## src/rtl/multiplier_control.sv

```systemverilog
// Control FSM for the 8-bit shift-add two's-complement multiplier datapath.
// Synchronizes the Run / Load_Clear buttons and issues one-cycle datapath commands.
module multiplier_control #(
   parameter int N_BITS      = 8,
   parameter int SYNC_STAGES = 2
) (
   input  logic                     Clk,
   input  logic                     Reset_n,
   input  logic                     Run_i,
   input  logic                     Load_Clear_i,
   input  logic                     M,
   output logic                     Clr_XA,
   output logic                     Ld_B,
   output logic                     Add,
   output logic                     Sub,
   output logic                     Shift,
   output logic                     Busy,
   output logic                     Done,
   output logic [2:0]               State,
   output logic [$clog2(N_BITS):0]  Count
);

   localparam int CW = $clog2(N_BITS) + 1;

   typedef enum logic [2:0] {
      S_IDLE  = 3'd0,
      S_CLR   = 3'd1,
      S_ADD   = 3'd2,
      S_SHIFT = 3'd3,
      S_HOLD  = 3'd4
   } state_t;

   state_t                  state_q, state_d;
   logic [CW-1:0]           count_q, count_d;
   logic [SYNC_STAGES-1:0]  run_sync_q, run_sync_d;
   logic [SYNC_STAGES-1:0]  lc_sync_q, lc_sync_d;
   logic                    run_prev_q, lc_prev_q;
   logic                    run_edge, lc_edge;
   logic                    last_iter;

   assign run_sync_d = {run_sync_q[SYNC_STAGES-2:0], Run_i};
   assign lc_sync_d  = {lc_sync_q[SYNC_STAGES-2:0], Load_Clear_i};

   // Sync and history flops reset high so a button held through reset gives no edge.
   always_ff @(posedge Clk or negedge Reset_n) begin
      if (!Reset_n) begin
         run_sync_q <= '1;
         lc_sync_q  <= '1;
         run_prev_q <= 1'b1;
         lc_prev_q  <= 1'b1;
      end else begin
         run_sync_q <= run_sync_d;
         lc_sync_q  <= lc_sync_d;
         run_prev_q <= run_sync_q[SYNC_STAGES-1];
         lc_prev_q  <= lc_sync_q[SYNC_STAGES-1];
      end
   end

   assign run_edge  = run_sync_q[SYNC_STAGES-1] & ~run_prev_q;
   assign lc_edge   = lc_sync_q[SYNC_STAGES-1] & ~lc_prev_q;
   assign last_iter = (count_q == CW'(N_BITS - 1));

   always_ff @(posedge Clk or negedge Reset_n) begin
      if (!Reset_n) begin
         state_q <= S_IDLE;
         count_q <= '0;
      end else begin
         state_q <= state_d;
         count_q <= count_d;
      end
   end

   always_comb begin
      state_d = state_q;
      count_d = count_q;
      case (state_q)
         S_IDLE, S_HOLD: begin
            // Load_Clear wins a same-cycle tie; the Run edge is simply dropped.
            if (lc_edge) begin
               state_d = S_IDLE;
            end else if (run_edge) begin
               state_d = S_CLR;
               count_d = '0;
            end
         end
         S_CLR:   state_d = S_ADD;
         S_ADD:   state_d = S_SHIFT;
         S_SHIFT: begin
            count_d = count_q + CW'(1);
            state_d = last_iter ? S_HOLD : S_ADD;
         end
         default: state_d = S_IDLE;
      endcase
   end

   always_comb begin
      Clr_XA = 1'b0;
      Ld_B   = 1'b0;
      Add    = 1'b0;
      Sub    = 1'b0;
      Shift  = 1'b0;
      Busy   = 1'b0;
      Done   = 1'b0;
      case (state_q)
         S_IDLE: begin
            Ld_B   = lc_edge;
            Clr_XA = lc_edge;
         end
         S_CLR: begin
            Clr_XA = 1'b1;
            Busy   = 1'b1;
         end
         S_ADD: begin
            Busy = 1'b1;
            // The final partial product carries the sign weight, so it is subtracted.
            Add  = M & ~last_iter;
            Sub  = M & last_iter;
         end
         S_SHIFT: begin
            Shift = 1'b1;
            Busy  = 1'b1;
         end
         S_HOLD: begin
            Done   = ~lc_edge;
            Ld_B   = lc_edge;
            Clr_XA = lc_edge;
         end
         default: ;
      endcase
   end

   assign State = state_q;
   assign Count = count_q;

endmodule

```

## config.mk

```make
export PLATFORM = ihp-sg13g2
export DESIGN_NAME = multiplier_control
export DESIGN_NICKNAME = d
export VERILOG_FILES = /design/src/rtl/multiplier_control.sv
export SDC_FILE = /design/constraint.sdc
export NUM_CORES = 1
export LEC_CHECK = 0
export ABC_AREA = 1
export BUFFER_PORTS_ARGS = -buffer_cell sg13g2_buf_1
export CORE_AREA = 20 20 83 86
export DETAILED_ROUTE_END_ITERATION = 12
export DIE_AREA = 0 0 103 106
export PLACE_DENSITY = 0.52
export SETUP_SLACK_MARGIN = 0.1
export SYNTH_ARGS = -nofsm -noshare
export SYNTH_HDL_FRONTEND = slang
export SYNTH_SLANG_ARGS = --single-unit
```

## constraint.sdc

```tcl
create_clock -name Clk -period 1.2 [get_ports Clk]
set_input_delay 0.24 -clock Clk [delete_from_list [all_inputs] [get_ports Clk]]
set_output_delay 0.24 -clock Clk [all_outputs]
set_load 0.05 [all_outputs]
```

# Word level (Yosys, flattened, before mapping)
# Cells that the tools add are included.
# word_totals
elab_cells	42
in_bits	5
regBits	13
out_inout_bits	14
# classes
eq_ne	8
bitwise_logic	8
n_reduce_logical	5
n_addsub	1
n_mux	14
# ops
op	count
$pmux 3 s4	1
$mux 3	3
$mux 4	2
$pmux 4 s2	1
$eq 3x2->1 const B	2
$mux 1	6
$add 4x1->4 const B	1
$and 1x1->1	4
$eq 4x3->1 const B	1
$not 1->1	4
$eq 3x1->1 const B	1
$eq 3x3->1 const B	1
$logic_not 3->1	1
$ne 3x1->1 const B	1
$reduce_and 3->1	1
$reduce_or 3->1	1
$ne 2x1->1 const B	1
$ne 2x2->1 const B	1
$pmux 1 s2	1
$reduce_bool 2->1	1
$reduce_or 2->1	1

# Longest topological paths before layout
# Gate-level depths: netlist of the first run.
# logic_depth
depth_word	5
ltp_mapped	6
depth_no_buf	6

# Least setup slack after synthesis of the first run
# Ideal clock, no wire load.
# synth_timing
path_kind	reg2out
start	register count_q[0], in the netlist Count[0]
end	output Sub
path_stages_with_launch	5
required_time_ns	0.960
n_path_buf	0
setup_slack_ns	-0.149
arrival_time_ns	1.109
path_cell_list	dfrbpq_1 > nand2_2 > nor2_1 > nand2b_1 > nor3_1
# synth_via
elab_chain_len	3
# synth_rtl
item	line_no	rtl
from (decl)	34	logic [CW-1:0] count_q, count_d;
from (signal assigned)	69	count_q <= count_d;
$eq 4x3->1	61	assign last_iter = (count_q == CW'(N_BITS - 1));
$and 1x1->1	117	Sub = M & last_iter;
$mux 1	104	case (state_q)
to (decl)	15	output logic Sub,
# Every way passes these cells.

# Final worst setup path of the first run
# layout_timing
start	register state_q[1], in the netlist State[1]
end	output Add
# layout_via
elab_chain_len	2
# layout_rtl
item	line_no	rtl
from (decl)	33	state_t state_q, state_d;
from (signal assigned)	68	state_q <= state_d;
$eq 3x2->1	104	
$mux 1	104	
to (decl)	14	output logic Add,
# Every way passes these cells.

==> flow_summary.toml, run 1 <==
[outcome]
outcome = "finished, final reports clean"

[pwr]
p_sw_w = 0.000647
p_clk_share_pct = 8.4
seqPwrFrac_pct = 47.4
power_density_nw_per_um2 = 1180
irDropWorstVdd_mv = 6.99
p_leak_nw = 152
internal_power_w = 0.00102
switching_share_pct = 38.8
power_frac_comb_pct = 44.2

[clock_network]
clock_sinks = 13
cts_buffers = 3
cts-root-buf = "buf_2"
h-tree-depth = 1
cts_tree = "done"
cts_max_path_buffers = 2
cts_hold_buf = 0
clk_latency_ns = 0.17
clkSlewWorstSetupHoldPaths_ns = 0.08

[layout]
layout_commonest_cell = "buf_1"
finalNetCount = 106
stdcell_area_um2 = 1410
syn2layout_area_growth_pct = 31.7
final_cells = 100
layout_common_cells = "22 x buf_1, 13 x nand2_1, 10 x inv_1, 10 x nand3_1, 8 x dfrbpq_1"
drive_gt1_share_pct = 28.0
diodes = 0
final_core_util_pct = 37.4

[timing]
layout_min_cycle_time_ns = 1.08
setup-violations-final = 0
fin_crit_sh_pct = 90.4
finalHoldViolations = 0
slew_headroom_pct = 90.9
rsz0062_at_grt = "yes"
finalMaxSlewViolations = 0
fin_skew_ns = 0.00461
fmax_mhz = 922
timing.final.ws_setup_ns = 0.115
drv_fanout = 0
tightest_slew_ns = 0.228
tns_ns = 0

[routing]
drc = 0
vias_per_cell = 5.12
num_vias = 512
antenna_left = 0
avgRoutedWirePerCell_um = 21.0
wirelength_mm = 2.10
drt_iter0_drc = 25
dr.pass1.iters = 3

[floorplanning]
die_y_um = 106
n_tap_cell = 0
die-width_um = 103
ios = 19
start_util_pct = 28.4
fp.coreArea_um2 = 3770
die-area_um2 = 10900
fp-row-count = 16

[setup_path]
worst_path_max_delay_cell = "dfrbpq_2"
arrival_ns = 0.84
crit_required_ns = 0.96
path_max_fanout = 4
crit_chain = "nand3_1 > nor3_2 > buf_8"
cp-end-kind = "primary output"
critical_path_class = "flop to primary output"
start_kind = "flop"
crit_family = "simple AND/OR/NAND/NOR gates"
slowest_delay_ns = 0.24
path_buf_inv = 1

[place]
io_buffers = 18
placedCellCount = 87
place_ws_ns = 0.162
dp_hpwl_mm = 1.56
dpl_cell_area_um2 = 1250
gp_congestion = 0.491

[global_route]
grt_pass1_wl_mm = 3.17
grt_max_degree = 8
track_usage_pct = 2.75
first_global_vias = 482
grt-ovfl-total = 0
antenna_found_initial = 0

[worst_hold_path]
hold_class = "input port to flop"

[logic_synthesis]
synth_warnings = 1
syn-mean-instance-area_um2 = 16.2
synth_top_area_share_pct = 59.5
synthDistinctLibCells = 16
synth_nets = 71
ys_seq_area_share_pct = 59.5
yosys-top-cells-area = "dfrbpq_1 59%, nand2_1 8.8%, nand3_1 8.5%"
synth_area_um2 = 1070
ys_ff_latch = 13
synth_top_area_cell = "dfrbpq_1"
syn_inst = 66

[flow_run]
maxCapViolCount = 0
## power groups by stage
stage	Sequential, W	Clock [W]	Combinational (W)
5_1_grt	0.000798	0.000165	0.000798
3_5_place_dp	0.000819	0	0.000622
2_1_floorplan	0.000953	0	0.000327
4_1_cts	0.000791	0.000148	0.000684
6_report	0.000790	0.000140	0.000737
3_3_place_gp	0.000808	0	0.000630
## layer usage
| layer | up-vias | track usage (%) | wire (µm) |
|---|---|---|---|
| Metal5 | - | 0 | 0 |
| Metal4 | 0 | 0 | 0 |
| Metal3 | 0 | 3.98 | 849 |
| Metal2 | 228 | 7.54 | 1250 |
| Metal1 | 284 | - | - |
## state kept, by name (all words and copies together) (netlist names)
register and cells:
Count 4, State 3, lc_prev_q 1, lc_sync_q 2, run_prev_q 1, run_sync_q 2
## repair_timing
action | in CTS | in global routing
gates resized for setup | 8 | 9
endpoints found under the setup margin | 4 | 7
setup buffers | 4 | 5
cloned | 0 | 0
pin swaps | 0 | 3
## final cells by class
| cell class | instances | area, µm² |
|---|---|---|
| Fill cell | 259 | 2360 |
| Sequential cell | 13 | 646 |
| Multi-Input combinational cell | 40 | 374 |
| Timing Repair Buffer | 30 | 272 |
| Inverter | 13 | 85.3 |
| Clock buffer | 3 | 27.2 |
| Clock inverter | 1 | 5.44 |
## Yosys cell counts
| master | count |
|---|---|
| nor2_2 | 2 |
| nand2_1 | 13 |
| inv_4 | 2 |
| and2_1 | 2 |
| inv_2 | 1 |
| nor2_1 | 3 |
| nand2_2 | 1 |
| nand2b_1 | 2 |
| inv_1 | 10 |
| dfrbpq_1 | 13 |
| o21ai_1 | 1 |
| nor3_1 | 3 |
| nor3_2 | 1 |
| nand3b_1 | 1 |
| nor2b_1 | 1 |
| nand3_1 | 10 |
## path summary, 6_finish.rpt
check | startpoint | to | slack [ns] | cells after the start
max | State[1] | Add | 0.12 | 3
min | Load_Clear_i | lc_sync_q[0] | 0.17 | 2
max reg2reg | State[2] | Count[0] | 0.32 | 6
min reg2reg | run_sync_q[0] | run_sync_q[1] | 0.20 | 0
max in group asynchronous | Reset_n | lc_sync_q[1] | 0.62 | 2
min in group asynchronous | Reset_n | State[0] | 0.39 | 1
## metrics by stage
stage / power [W] / hold WS, ns
floorplan: 0.00128 / 0.184
global placement: 0.00144 / 0.184
detailed placement: 0.00144 / 0.184
CTS: 0.00162 / 0.159
global route: 0.00176 / 0.144
finish: 0.00167 / 0.166
## cell families after synthesis
logic type / count (synthesis) / share of synthesized area [%]
AOI/OAI and AO/OA: 1 / 0.847
buffers and inverters: 13 / 7.80
and+or+nand+nor: 39 / 31.9
DFF: 13 / 59.5
## worst register-to-register path: cells and delay by family (launching register included)
kind,cells,stage delay [ns]
buffers and inverters,3,0.34
flip-flops,1,0.20
AND/OR/NAND/NOR,3,0.24
Power figures use the tool's default switching activity.
==> run 2, diff against run 1 <==
--- a/config.mk
+++ b/config.mk
@@ -11,6 +11,7 @@
 export DETAILED_ROUTE_END_ITERATION = 12
 export DIE_AREA = 0 0 103 106
 export PLACE_DENSITY = 0.52
+export RECOVER_POWER = 100
 export SETUP_SLACK_MARGIN = 0.1
 export SYNTH_ARGS = -nofsm -noshare
 export SYNTH_HDL_FRONTEND = slang
==> run 2 against run 1 <==
Net effect: first-iteration DRC count increased by 8.0%; clock power barely moved; critical path type unchanged; final cell count did not move; hold slack worse by 0.0037 ns.
==> flow_summary.toml, run 2 (synthesized netlist as in run 1, its figures left out) <==
[setup_path]
critical_path_class = "flop to primary output"
crit_family = "simple AND/OR/NAND/NOR gates"
start_kind = "flop"
path_buf_inv = 1
rr_endpoint = "Count[0]"
slowest_delay_ns = 0.24
path_max_fanout = 4
arrival_ns = 0.86
crit_chain = "nand3_1 > nor3_2 > buf_2"
crit_start = "State[1]"
reg2reg_slack_ns = 0.25
r2r_start = "State[2]"
worst-path-stages = 3
worstSetupEndpoint = "Sub"
crit_required_ns = 0.96
worstRegToRegCells = 6
worst_path_max_delay_cell = "dfrbpq_2"
cp-end-kind = "primary output"

[timing]
fmax_mhz = 907
tightest_slew_ns = 0.227
fin_skew_ns = 0.00180
layout_min_cycle_time_ns = 1.10
drv_fanout = 0
setup-violations-final = 0
tns_ns = 0
fin_crit_sh_pct = 91.9
finalHoldViolations = 0
slew_headroom_pct = 91.0
rsz0062_at_grt = "yes"
finalMaxSlewViolations = 0

[clock_network]
cts-root-buf = "buf_2"
clock_sinks = 13
clk_latency_ns = 0.17
cts_hold_buf = 0
cts_max_path_buffers = 2
clkSlewWorstSetupHoldPaths_ns = 0.08
cts_buffers = 3
cts_tree = "done"
h-tree-depth = 1

[outcome]
outcome = "finished, final reports clean"

[floorplanning]
fp-row-count = 16
ios = 19
die_y_um = 106
fp.coreArea_um2 = 3770
die-width_um = 103
die-area_um2 = 10900
start_util_pct = 28.4
n_tap_cell = 0

[pwr]
irDropWorstVdd_mv = 6.93
seqPwrFrac_pct = 47.7
power_frac_comb_pct = 43.6
p_sw_w = 0.000642
switching_share_pct = 39.2
power_density_nw_per_um2 = 1200
internal_power_w = 0.000996
p_clk_share_pct = 8.7
p_leak_nw = 153

[place]
gp_congestion = 0.491
dp_hpwl_mm = 1.56
io_buffers = 18

[layout]
syn2layout_area_growth_pct = 27.5
drive_gt1_share_pct = 20.0
layout_commonest_cell = "buf_1"
finalNetCount = 106
layout_common_cells = "25 x buf_1, 13 x nand2_1, 11 x dfrbpq_1, 11 x inv_1, 10 x nand3_1"
largest_reg_flops = 4
diodes = 0
final_core_util_pct = 36.2

[global_route]
antenna_found_initial = 0
first_global_vias = 482
grt_max_degree = 8
grt-ovfl-total = 0
track_usage_pct = 2.75
grt_pass1_wl_mm = 3.17

[routing]
wl_metal2_mm = 1.24
dr.pass1.iters = 4
metal3RoutedLength_um = 837
drc = 0
num_vias = 510
dr_wl_metal4_um = 22
avgRoutedWirePerCell_um = 21.0
antenna_left = 0
wirelength_mm = 2.10
drt_iter0_drc = 27
vias_per_cell = 5.10

[worst_hold_path]
hold_class = "input port to flop"
worst_hold_startpoint = "Load_Clear_i"

[flow_run]
maxCapViolCount = 0
[run 2: worst min path at each step]
stage                    endpoint  slack [ns]  cells past startpoint
floorplan            lc_sync_q[1]        0.18                      0
global placement    run_sync_q[1]        0.18                      0
detailed placement  run_sync_q[1]        0.18                      0
CTS                 run_sync_q[0]        0.16                      2
global route        run_sync_q[0]        0.14                      2
finish               lc_sync_q[0]        0.16                      2
[run 2: what timing repair did]
| item | in CTS | in global routing |
|---|---|---|
| gates resized for setup | 8 | 9 |
| endpoints found under the setup margin | 4 | 7 |
| pin swaps | 0 | 3 |
| setup buffers | 4 | 5 |
[run 2: metal layers]
metal,part of all wire (%),global-route usage (%),vias to the layer above
Metal1,-,-,282
Metal2,59,7.54,220
Metal3,40,3.98,8
Metal4,1.0,0,0
Metal5,0,0,-
[run 2: cell type report]
class | instances | area, µm²
clock buffers | 3 | 27.2
clock inverters | 1 | 5.44
fillers | 265 | 2410
inverters | 13 | 83.5
multi-input cells | 40 | 367
flip-flops and latches | 13 | 640
repair buffers | 30 | 241
[run 2: worst register-to-register path: stages (launching register included)]
cell	delay, ns
dfrbpq_1	0.20
buf_1	0.11
nor3_1	0.15
buf_1	0.16
inv_1	0.10
nand3_1	0.07
nand2_1	0.06
[run 2: metrics by stage]
| step | cell area [µm²] | hold WS (ns) | std cells | total power, W | worst slack (ns) |
|---|---|---|---|---|---|
| floorplan | 1090 | 0.184 | 66 | 0.00128 | 0.0738 |
| global placement | 1250 | 0.184 | 87 | 0.00144 | 0.193 |
| detailed placement | 1250 | 0.184 | 87 | 0.00144 | 0.162 |
| CTS | 1340 | 0.159 | 95 | 0.00162 | 0.0790 |
| global route | 1360 | 0.145 | 100 | 0.00173 | 0.0287 |
| finish | 1360 | 0.162 | 100 | 0.00164 | 0.0978 |
[run 2: power groups by stage]
stage	Clock [W]	Combinational (W)	Sequential (W)
finish	0.000143	0.000715	0.000781
global route	0.000165	0.000777	0.000788
CTS	0.000148	0.000684	0.000791
detailed placement	0	0.000622	0.000819
global placement	0	0.000630	0.000808
floorplan	0	0.000327	0.000953
==> run 3, diff against run 2 <==
--- a/config.mk
+++ b/config.mk
@@ -5,12 +5,12 @@
 export SDC_FILE = /design/constraint.sdc
 export NUM_CORES = 1
 export LEC_CHECK = 0
-export ABC_AREA = 1
+export ABC_AREA = 0
 export BUFFER_PORTS_ARGS = -buffer_cell sg13g2_buf_1
 export CORE_AREA = 20 20 83 86
 export DETAILED_ROUTE_END_ITERATION = 12
 export DIE_AREA = 0 0 103 106
-export PLACE_DENSITY = 0.52
+export PLACE_DENSITY_LB_ADDON = 0.12
 export RECOVER_POWER = 100
 export SETUP_SLACK_MARGIN = 0.1
 export SYNTH_ARGS = -nofsm -noshare
==> run 3 against run 2 <==
Net effect: final cell count decreased by 18%; global-route usage is 0.16 points lower; wire length shrank 9.5%; die area stayed put; synthesized area down 4.4%; hold slack better by 0.0090 ns; clock power fell by 6%; register-to-register slack about the same; combinational power fell by 9.0%; first-iteration DRC count decreased by 44%; maximum frequency decreased by 0.32%; setup slack worse by 0.0035 ns; critical endpoint is now Shift; largest cell class unchanged; largest power group unchanged; highest routed layer unchanged.
==> flow_summary.toml, run 3 <==
[clock_network]
cts_max_path_buffers = 2
cts_hold_buf = 0
cts_buffers = 3
clock_sinks = 13
cts-root-buf = "buf_2"
cts_tree = "done"
clk_latency_ns = 0.17
h-tree-depth = 1
clkSlewWorstSetupHoldPaths_ns = 0.07

[place]
dp_hpwl_mm = 1.49
gp_congestion = 0.488
placedCellCount = 75
place_ws_ns = 0.120
io_buffers = 18

[routing]
dr.pass1.iters = 4
wirelength_mm = 1.90
avgRoutedWirePerCell_um = 23.2
antenna_left = 0
drc = 0
vias_per_cell = 5.35
num_vias = 439
drt_iter0_drc = 15

[layout]
layout_common_cells = "18 x buf_1, 11 x dfrbpq_1, 8 x nand3_1"
diodes = 0
finalNetCount = 88
final_cells = 82
drive_gt1_share_pct = 24.4
largest_reg_flops = 4
layout_commonest_cell = "buf_1"
syn2layout_area_growth_pct = 26.1
final_core_util_pct = 34.2

[timing]
timing.final.ws_setup_ns = 0.0943
setup-violations-final = 0
fmax_mhz = 904
drv_fanout = 0
tightest_slew_ns = 0.228
layout_min_cycle_time_ns = 1.11
rsz0062_at_grt = "yes"
fin_skew_ns = 0.00333
fin_crit_sh_pct = 92.1
tns_ns = 0
slew_headroom_pct = 90.9
finalMaxSlewViolations = 0
finalHoldViolations = 0

[logic_synthesis]
synth_warnings = 1
synthSimpleGateAreaFrac_pct = 27.7
yosys.cell_count.top_type = "dfrbpq_1"
synth_area_um2 = 1020
ys_seq_area_share_pct = 62.2
ys_top_cells_by_count = "13 x dfrbpq_1, 8 x nand3_1, 5 x nor2_1"
synth_nets = 59
synth_xor_area_share_pct = 1.42
synth_top_area_share_pct = 62.2
synthMuxAreaShare_pct = 1.77
syn-mean-instance-area_um2 = 19.0
synthDistinctLibCells = 18
synth-compound-area-share_pct = 4.79
syn_inst = 54
synth_ff_type = "dfrbpq_1"
yosys-top-cells-area = "dfrbpq_1 62%, nand3_1 7.1%, nor2_1 3.5%"
synth_comb_area_leader = "simple AND/OR/NAND/NOR gates"
synth_top_area_cell = "dfrbpq_1"
ys_ff_latch = 13

[setup_path]
path_max_fanout = 4
arrival_ns = 0.87
critical_path_class = "flop to primary output"
cp-end-kind = "primary output"
crit_required_ns = 0.96
start_kind = "flop"

[pwr]
p_leak_nw = 161
irDropWorstVdd_mv = 5.36
power_density_nw_per_um2 = 1210
total_power_w = 0.00157

[floorplanning]
die-area_um2 = 10900
die_y_um = 106
fp.coreArea_um2 = 3770
fp-row-count = 16
ios = 19
die-width_um = 103
start_util_pct = 27.1
n_tap_cell = 0

[global_route]
antenna_found_initial = 0
grt-ovfl-total = 0
track_usage_pct = 2.58
grt_max_degree = 8
first_global_vias = 461
grt_pass1_wl_mm = 2.97

[outcome]
outcome = "finished, final reports clean"

[flow_run]
maxCapViolCount = 0

[worst_hold_path]
hold_class = "input port to flop"
run 3: what timing repair did:
| action | 4_1_cts | 5_1_grt |
|---|---|---|
| gates resized for setup | 11 | 9 |
| pin swaps | 2 | 2 |
| setup endpoints to repair | 5 | 6 |
| endpoints found under the hold margin | 0 | 0 |
| setup buffers | 2 | 1 |
| cloned | 0 | 0 |
run 3: final cells by class:
| class | instances | area, µm² |
|---|---|---|
| sequential | 13 | 640 |
| inverter | 4 | 23.6 |
| timing repair buffer | 24 | 214 |
| clock inverter | 1 | 5.44 |
| fill | 254 | 2480 |
| clock buffer | 3 | 27.2 |
| multi-input combinational | 37 | 379 |
run 3: report_power, final:
group | internal (W) | switching (W)
sequential | 0.000720 | 0.0000623
combinational | 0.000212 | 0.000439
clock | 0.0000527 | 0.0000814
total | 0.000985 | 0.000583
run 3: layer usage:
metal / GRT usage [%] / vias up / wire length [µm]
Metal4: 0 / 0 / 3
Metal3: 3.82 / 2 / 863
Metal2: 6.99 / 188 / 1040
Metal1: - / 249 / -
Metal5: 0 / - / 0
run 3: through the flow:
| stage | instance area, µm² | hold WS [ns] |
|---|---|---|
| after floorplan | 1040 | 0.184 |
| after global placement | 1190 | 0.184 |
| after detailed placement | 1190 | 0.185 |
| after CTS | 1270 | 0.165 |
| after global routing | 1290 | 0.163 |
| final | 1290 | 0.171 |
run 3: worst paths after layout:
path                                from            end  slack [ns]  cells past startpoint
setup reg to reg                State[1]       Count[2]        0.24                      4
setup / recovery                State[1]          Shift        0.09                      4
hold / removal              Load_Clear_i   lc_sync_q[0]        0.17                      2
min in group asynchronous        Reset_n   lc_sync_q[0]        0.37                      1
hold reg to reg            run_sync_q[0]  run_sync_q[1]        0.20                      0
max in group asynchronous        Reset_n  run_sync_q[0]        0.55                      2
run 3: cell families (layout without fill, tap and decap cells):
family	after synthesis	count (layout)
XOR/XNOR	1	1
AND/OR/NAND/NOR	30	30
flip-flops	13	13
AO/OA/AOI/OAI	5	5
multiplexers	1	1
buffers and inverters	4	32
run 3: worst max-delay path, stage by stage, from the launching register on:
cell and delay [ns]:
dfrbpq_2 0.22, nor2b_2 0.11, nand2_1 0.15, inv_2 0.06, buf_2 0.15
